===== src/rtl/bias_accum_relu_stage_pkg.sv =====
// Shared constants and lane helpers for the bias/accumulate/ReLU output stage.
// Lane i of any packed vector lives at bits [18*(i+1)-1:18*i].
package bias_accum_relu_stage_pkg;

  localparam int DATA_W     = 18;
  localparam int SAT_IN_W   = 64;
  localparam int MAX_LANES  = 64;
  localparam int LANE_VEC_W = DATA_W * MAX_LANES;

  localparam logic signed [SAT_IN_W-1:0] SAT_MAX = 64'sd131071;
  localparam logic signed [SAT_IN_W-1:0] SAT_MIN = -64'sd131072;

  // Callers zero-extend their packed vector to LANE_VEC_W so one helper serves any lane count.
  function automatic logic [DATA_W-1:0] lane_slice(input logic [LANE_VEC_W-1:0] vec,
                                                   input int unsigned idx);
    return vec[idx*DATA_W +: DATA_W];
  endfunction

  function automatic logic [DATA_W-1:0] saturate_relu(input logic signed [SAT_IN_W-1:0] sum,
                                                      input logic reluEn);
    logic [DATA_W-1:0] clipped;
    if (sum > SAT_MAX) begin
      clipped = SAT_MAX[DATA_W-1:0];
    end else if (sum < SAT_MIN) begin
      clipped = SAT_MIN[DATA_W-1:0];
    end else begin
      clipped = sum[DATA_W-1:0];
    end
    if (reluEn && clipped[DATA_W-1]) begin
      clipped = '0;
    end
    return clipped;
  endfunction

endpackage


===== src/rtl/bias_accum_relu_stage_lane.sv =====
// One lane: wrapping accumulator, then bias add, 18-bit saturation and optional ReLU
// on the final beat of an output pixel.
module bias_lane_acc
  import bias_accum_relu_stage_pkg::*;
#(
  parameter int ACC_W   = 24,
  parameter bit RELU_EN = 1'b1
) (
  input  logic              clk,
  input  logic              rst_n,
  input  logic              fire_i,
  input  logic              firstBeat_i,
  input  logic              lastBeat_i,
  input  logic [DATA_W-1:0] data_i,
  input  logic [DATA_W-1:0] bias_i,
  output logic [DATA_W-1:0] result_o
);

  logic signed [ACC_W-1:0]    acc_q, acc_d;
  logic signed [ACC_W-1:0]    accBase, dataExt, biasExt;
  logic signed [ACC_W:0]      sumWide;
  logic signed [SAT_IN_W-1:0] sumSat;
  logic [DATA_W-1:0]          result_q, result_d;

  // The first beat starts from zero rather than the stale accumulator, which also
  // makes a single-chunk configuration reduce to in + bias.
  always_comb begin
    dataExt  = {{(ACC_W-DATA_W){data_i[DATA_W-1]}}, data_i};
    biasExt  = {{(ACC_W-DATA_W){bias_i[DATA_W-1]}}, bias_i};
    accBase  = firstBeat_i ? '0 : acc_q;
    acc_d    = accBase + dataExt;
    sumWide  = {accBase[ACC_W-1], accBase} + {dataExt[ACC_W-1], dataExt}
             + {biasExt[ACC_W-1], biasExt};
    sumSat   = {{(SAT_IN_W-ACC_W-1){sumWide[ACC_W]}}, sumWide};
    result_d = saturate_relu(sumSat, RELU_EN);
  end

  always_ff @(posedge clk or negedge rst_n) begin
    if (!rst_n) begin
      acc_q    <= '0;
      result_q <= '0;
    end else if (fire_i) begin
      if (lastBeat_i) begin
        result_q <= result_d;
      end else begin
        acc_q <= acc_d;
      end
    end
  end

  assign result_o = result_q;

endmodule


===== src/rtl/bias_accum_relu_stage.sv =====
// Output stage of a layer: accumulates N_CHUNKS partial-sum beats per lane, adds bias,
// saturates/ReLUs and hands the vector downstream over valid/ready.
module bias_accum_relu_stage
  import bias_accum_relu_stage_pkg::*;
#(
  parameter int N_adder_tree = 16,
  parameter int N_CHUNKS     = 4,
  parameter int ACC_W        = 24,
  parameter bit RELU_EN      = 1'b1
) (
  input  logic                           clk,
  input  logic                           rst_n,
  input  logic [N_adder_tree*DATA_W-1:0] bias,
  input  logic [N_adder_tree*DATA_W-1:0] in_data,
  input  logic                           in_valid,
  output logic                           in_ready,
  output logic [N_adder_tree*DATA_W-1:0] out_data,
  output logic                           out_valid,
  input  logic                           out_ready,
  output logic                           busy
);

  localparam int CNT_W = (N_CHUNKS > 1) ? $clog2(N_CHUNKS) : 1;
  localparam logic [CNT_W-1:0] LAST_CNT = CNT_W'(N_CHUNKS - 1);

  logic [CNT_W-1:0]      count_q, count_d;
  logic                  outValid_q, outValid_d;
  logic                  in_fire, out_fire, firstBeat, lastBeat;
  logic [LANE_VEC_W-1:0] biasWide, dataWide;

  // A held output blocks every lane at once, so accumulators and count freeze together.
  assign in_ready  = ~outValid_q | out_ready;
  assign in_fire   = in_valid & in_ready;
  assign out_fire  = outValid_q & out_ready;
  assign firstBeat = (count_q == '0);
  assign lastBeat  = (count_q == LAST_CNT);
  assign busy      = (count_q != '0);
  assign out_valid = outValid_q;

  assign biasWide = LANE_VEC_W'(bias);
  assign dataWide = LANE_VEC_W'(in_data);

  // A final beat landing in the same cycle as out_fire refills the output with no bubble.
  always_comb begin
    count_d    = count_q;
    outValid_d = outValid_q;
    if (out_fire) begin
      outValid_d = 1'b0;
    end
    if (in_fire) begin
      if (lastBeat) begin
        count_d    = '0;
        outValid_d = 1'b1;
      end else begin
        count_d = count_q + CNT_W'(1);
      end
    end
  end

  always_ff @(posedge clk or negedge rst_n) begin
    if (!rst_n) begin
      count_q    <= '0;
      outValid_q <= 1'b0;
    end else begin
      count_q    <= count_d;
      outValid_q <= outValid_d;
    end
  end

  for (genvar i = 0; i < N_adder_tree; i++) begin : g_lane
    bias_lane_acc #(
      .ACC_W   (ACC_W),
      .RELU_EN (RELU_EN)
    ) u_lane (
      .clk         (clk),
      .rst_n       (rst_n),
      .fire_i      (in_fire),
      .firstBeat_i (firstBeat),
      .lastBeat_i  (lastBeat),
      .data_i      (lane_slice(dataWide, i)),
      .bias_i      (lane_slice(biasWide, i)),
      .result_o    (out_data[i*DATA_W +: DATA_W])
    );
  end

endmodule


===== config.mk =====
export PLATFORM = ihp-sg13g2
export DESIGN_NAME = bias_accum_relu_stage
export DESIGN_NICKNAME = d
export VERILOG_FILES = /design/src/rtl/bias_accum_relu_stage_pkg.sv /design/src/rtl/bias_accum_relu_stage_lane.sv /design/src/rtl/bias_accum_relu_stage.sv
export SDC_FILE = /design/constraint.sdc
export NUM_CORES = 2
export LEC_CHECK = 0
export ABC_CLOCK_PERIOD_IN_PS = 3500
export BUFFER_PORTS_ARGS = -buffer_cell sg13g2_buf_2
export CAP_MARGIN = 15
export CORE_MARGIN = 24
export CORE_UTILIZATION = 50
export DETAILED_ROUTE_END_ITERATION = 16
export PLACE_DENSITY = 0.71
export SETUP_SLACK_MARGIN = 0.05
export SYNTH_ARGS = -nofsm -noshare
export SYNTH_HDL_FRONTEND = slang
export SYNTH_SLANG_ARGS = --single-unit

===== constraint.sdc =====
create_clock -name clk -period 3.5 [get_ports clk]
set_input_delay 0.175 -clock clk [delete_from_list [all_inputs] [get_ports clk]]
set_output_delay 0.175 -clock clk [all_outputs]
set_load 0.005 [all_outputs]

==> key figures <==
Run status
  • Outcome: finished, violations left
  • Failing checks: fanout limit, setup timing

Final layout
  • Final net count: about 18000
  • Reg area: ~32000 um^2
  • Multi-input logic area: between 100000 and 150000 um^2
  • Fillers: around 21000
  • Final core area utilization: 0.561
  • Fraction of layout cells with a size suffix above 1: 0.0944
  • Finished Layout Cells: ~17000
  • Area delta synth->final: 11.0%
  • Final instance area: roughly 200000 um^2

CTS
  • Clock net sink count: approximately 660
  • Later-pin clock latency in the skew report: around 0.4 ns
  • CTS tree: done
  • Clk pin slew, worst setup/hold paths: 0.03 ns
  • Max Root-Sink Buffers: 3
  • H-tree depth: 4
  • Root Driver: buf_16
  • Num CTS Buffers: 100

Route
  • Initial drt markers: 7783
  • Wire length per cell: between 20 and 30 um
  • ANT nets after route: 0
  • Vias per Instance: ~6.4
  • DRC: 0
  • Initial DRT Pass Iterations: 5
  • Routed WL: about 450000 um
  • Vias: 111000

Critical path
  • Peak fanout along the critical path: 6
  • Arrival time worst endpoint: between 4 and 5 ns
  • Worst Path Required: between 3 and 4 ns
  • CP most frequent cell: buf_1
  • CP startpoint kind: flip-flop
  • Buf+Inv Stages, Crit Path: 24
  • Crit-path leading delay family: buffers and inverters
  • Crit-path slowest cell: dfrbpq_2
  • Crit Path Category: flip-flop to flip-flop
  • CP Capture Type: flip-flop
  • Crit path largest cell delay: ~0.25 ns

Placed design
  • IO buf count: approximately 850
  • Pre-CTS setup slack: -0.197 ns
  • Placed Area: ~180000 um^2
  • Placed wire-length estimate: ~360000 um
  • Total placed cells including tap cells: around 17000
  • RD Place Congestion: ~0.56

Timing
  • Max-fanout violation count: 1
  • Hold Fails Final Rpt: 0
  • TNS Setup: -16.77 ns
  • Final setup violation count: around 190
  • Worst Slack Setup Final: -0.263 ns
  • Tmin final: about 3.8 ns
  • Fmax: roughly 270 MHz
  • Slew of the pin with the lowest slew margin: about 0.50 ns
  • Final hold slack: 0.183 ns
  • Slew Viols, Final: 0
  • Slew Limit Headroom: 0.800
  • Final period util: 1.08
  • RSZ-0062 raised after global routing: true
  • Skew final: between 0.015 and 0.02 ns

Global route
  • Grt total ovfl: 0
  • Total GRT Usage: 0.134
  • Pin count of the biggest net entering global routing: 17
  • First-pass GRT wire length: 680000 um
  • Initial antenna violation count: 14
  • Vias in the first global route: around 100k

Synth
  • Main synth FF type: dfrbpq_1
  • Synth top area share: 0.184
  • Post-Syn Area per Cell: approximately 11 um^2
  • FF+latch count, synth: around 660
  • Syn Inst Count: about 16000
  • Synth unique cells: 40
  • Synth area leader: dfrbpq_1
  • Yosys warnings: 1
  • Sequential share of the synthesized area: 0.184
  • Netlist Area Pre-Place: about 180000 um^2
  • Area contributors post-synth: dfrbpq_1, o21ai_1, xnor2_1

Floorplanning
  • Initial cell density of the core: 0.505
  • Tap cells: 0
  • Die Wd: 640 um
  • Full die area: approximately 410000 um^2
  • IO Count: just under 900
  • Rows: 155
  • Core Area: about 350000 um^2
  • Chip height: ~640 um

Power
  • PwrDens: ~420 nW/um^2
  • Peak supply drop: roughly 26 mV
  • Pwr Total: 82.0 mW
  • P_leak: between 10000 and 15000 nW

Min path
  • HP Class: primary input to flip-flop

Job
  • Max-cap violations: 0
==> layout by cell type (no fill, tap or decap), types with 63 or more instances in the layout <==
cell,netlist,final
nand2_1,1760,1742
mux2_1,194,192
and3_1,113,111
nand3_1,511,511
dfrbpq_1,659,657
a22oi_1,572,572
a21oi_1,1381,1336
xor2_1,280,280
nor2_1,1473,1451
inv_1,668,668
a221oi_1,373,373
a21oi_2,38,83
buf_4,232,77
nand3b_1,63,63
nand4_1,192,192
nor4_1,132,104
a21o_1,296,292
xnor2_1,884,884
dlygate4sd3_1,0,169
buf_1,1719,2441
and2_1,478,473
nand2b_1,322,322
buf_2,378,1087
o21ai_1,1922,1922
nor2b_1,188,187
or2_1,223,223
buf_8,95,99
buf_16,11,141
nor3_1,368,349
or3_1,77,77
==> final timing paths <==
check / from / to / slack [ns] / cells past startpoint
setup / recovery: count_q[0] / g_lane[10].u_lane.result_o[12] / -0.26 / 38
hold / removal: in_data[275] / g_lane[15].u_lane.acc_q[5] / 0.18 / 6
setup reg to reg: count_q[0] / g_lane[10].u_lane.result_o[12] / -0.26 / 38
hold reg to reg: g_lane[15].u_lane.result_o[1] / g_lane[15].u_lane.result_o[1] / 0.28 / 2
max in group asynchronous: rst_n / g_lane[4].u_lane.result_o[8] / 2.17 / 6
min in group asynchronous: rst_n / g_lane[8].u_lane.acc_q[8] / 0.32 / 2
==> synthesized netlist by cell type, types with 2 or more instances <==
library cell	instances
dfrbpq_1	659
a21oi_1	1381
mux2_1	194
nand3b_1	63
buf_8	95
and2_1	478
nor4_2	10
nand3_1	511
buf_16	11
buf_4	232
nor3_1	368
buf_1	1719
mux4_1	2
nand4_1	192
xnor2_1	884
a221oi_1	373
inv_1	668
xor2_1	280
and4_1	34
nand2b_1	322
nor3_2	12
nand2_1	1760
a22oi_1	572
buf_2	378
nor2b_1	188
a21oi_2	38
nor2_2	9
nand2_2	8
and3_1	113
or4_1	39
or2_1	223
nor4_1	132
or3_1	77
o21ai_1	1922
a21o_1	296
nor2_1	1473
==> report_power, final <==
part / internal [mW] / switching, mW / total [mW]
Sequential: 15.2 / 2.36 / 17.5
Clock: 4.73 / 2.75 / 7.49
Combinational: 24.6 / 32.4 / 57.0
==> cell families after synthesis <==
kind of cell              after synthesis  share of synthesized area
muxes                                 196                     0.0205
and+or+nand+nor                      6013                      0.290
xor gates and xnor gates             1164                     0.0964
buffers and inverters                3104                      0.147
other                                   1                  0.0000414
AOI/OAI and AO/OA                    4583                      0.262
DFF                                   659                      0.184
==> per-layer routing <==
metal   GRT usage  routed length, um  vias to the layer above
Metal5          0                461                        -
Metal4    0.00690              27600                       69
Metal3      0.219             200000                     4033
Metal2      0.319             220000                    50600
Metal1          -                  -                    56300
==> flip-flops by register name (all words and copies together), names as in the netlist <==
register                cells
out_valid                   1
count_q                     2
g_lane.u_lane.result_o    272
g_lane.u_lane.acc_q       384
==> area by class of cell <==
cell class,count,area share
diodes,8,0.000224
clock buffers,114,0.0266
inverters,669,0.0189
multi-input cells,12000,0.608
flip-flops and latches,659,0.166
tie cells,16,0.000597
repair buffers,3900,0.180
==> worst min-delay path, stage by stage <==
cell and delay (ns):
buf_2 0.07, inv_1 0.08, nor2_1 0.08, nor3_1 0.04, nor2_1 0.06, a21oi_1 0.04
==> what timing repair did <==
item / CTS / global route
setup buffers: 193 / 157
pin swaps: 117 / 198
hold endpoints to repair: 169 / 0
hold buffers: 169 / 0
resized for setup: 82 / 204
endpoints found under the setup margin: 311 / 393
cloned: 0 / 0
(Power assumes the default switching activity.)
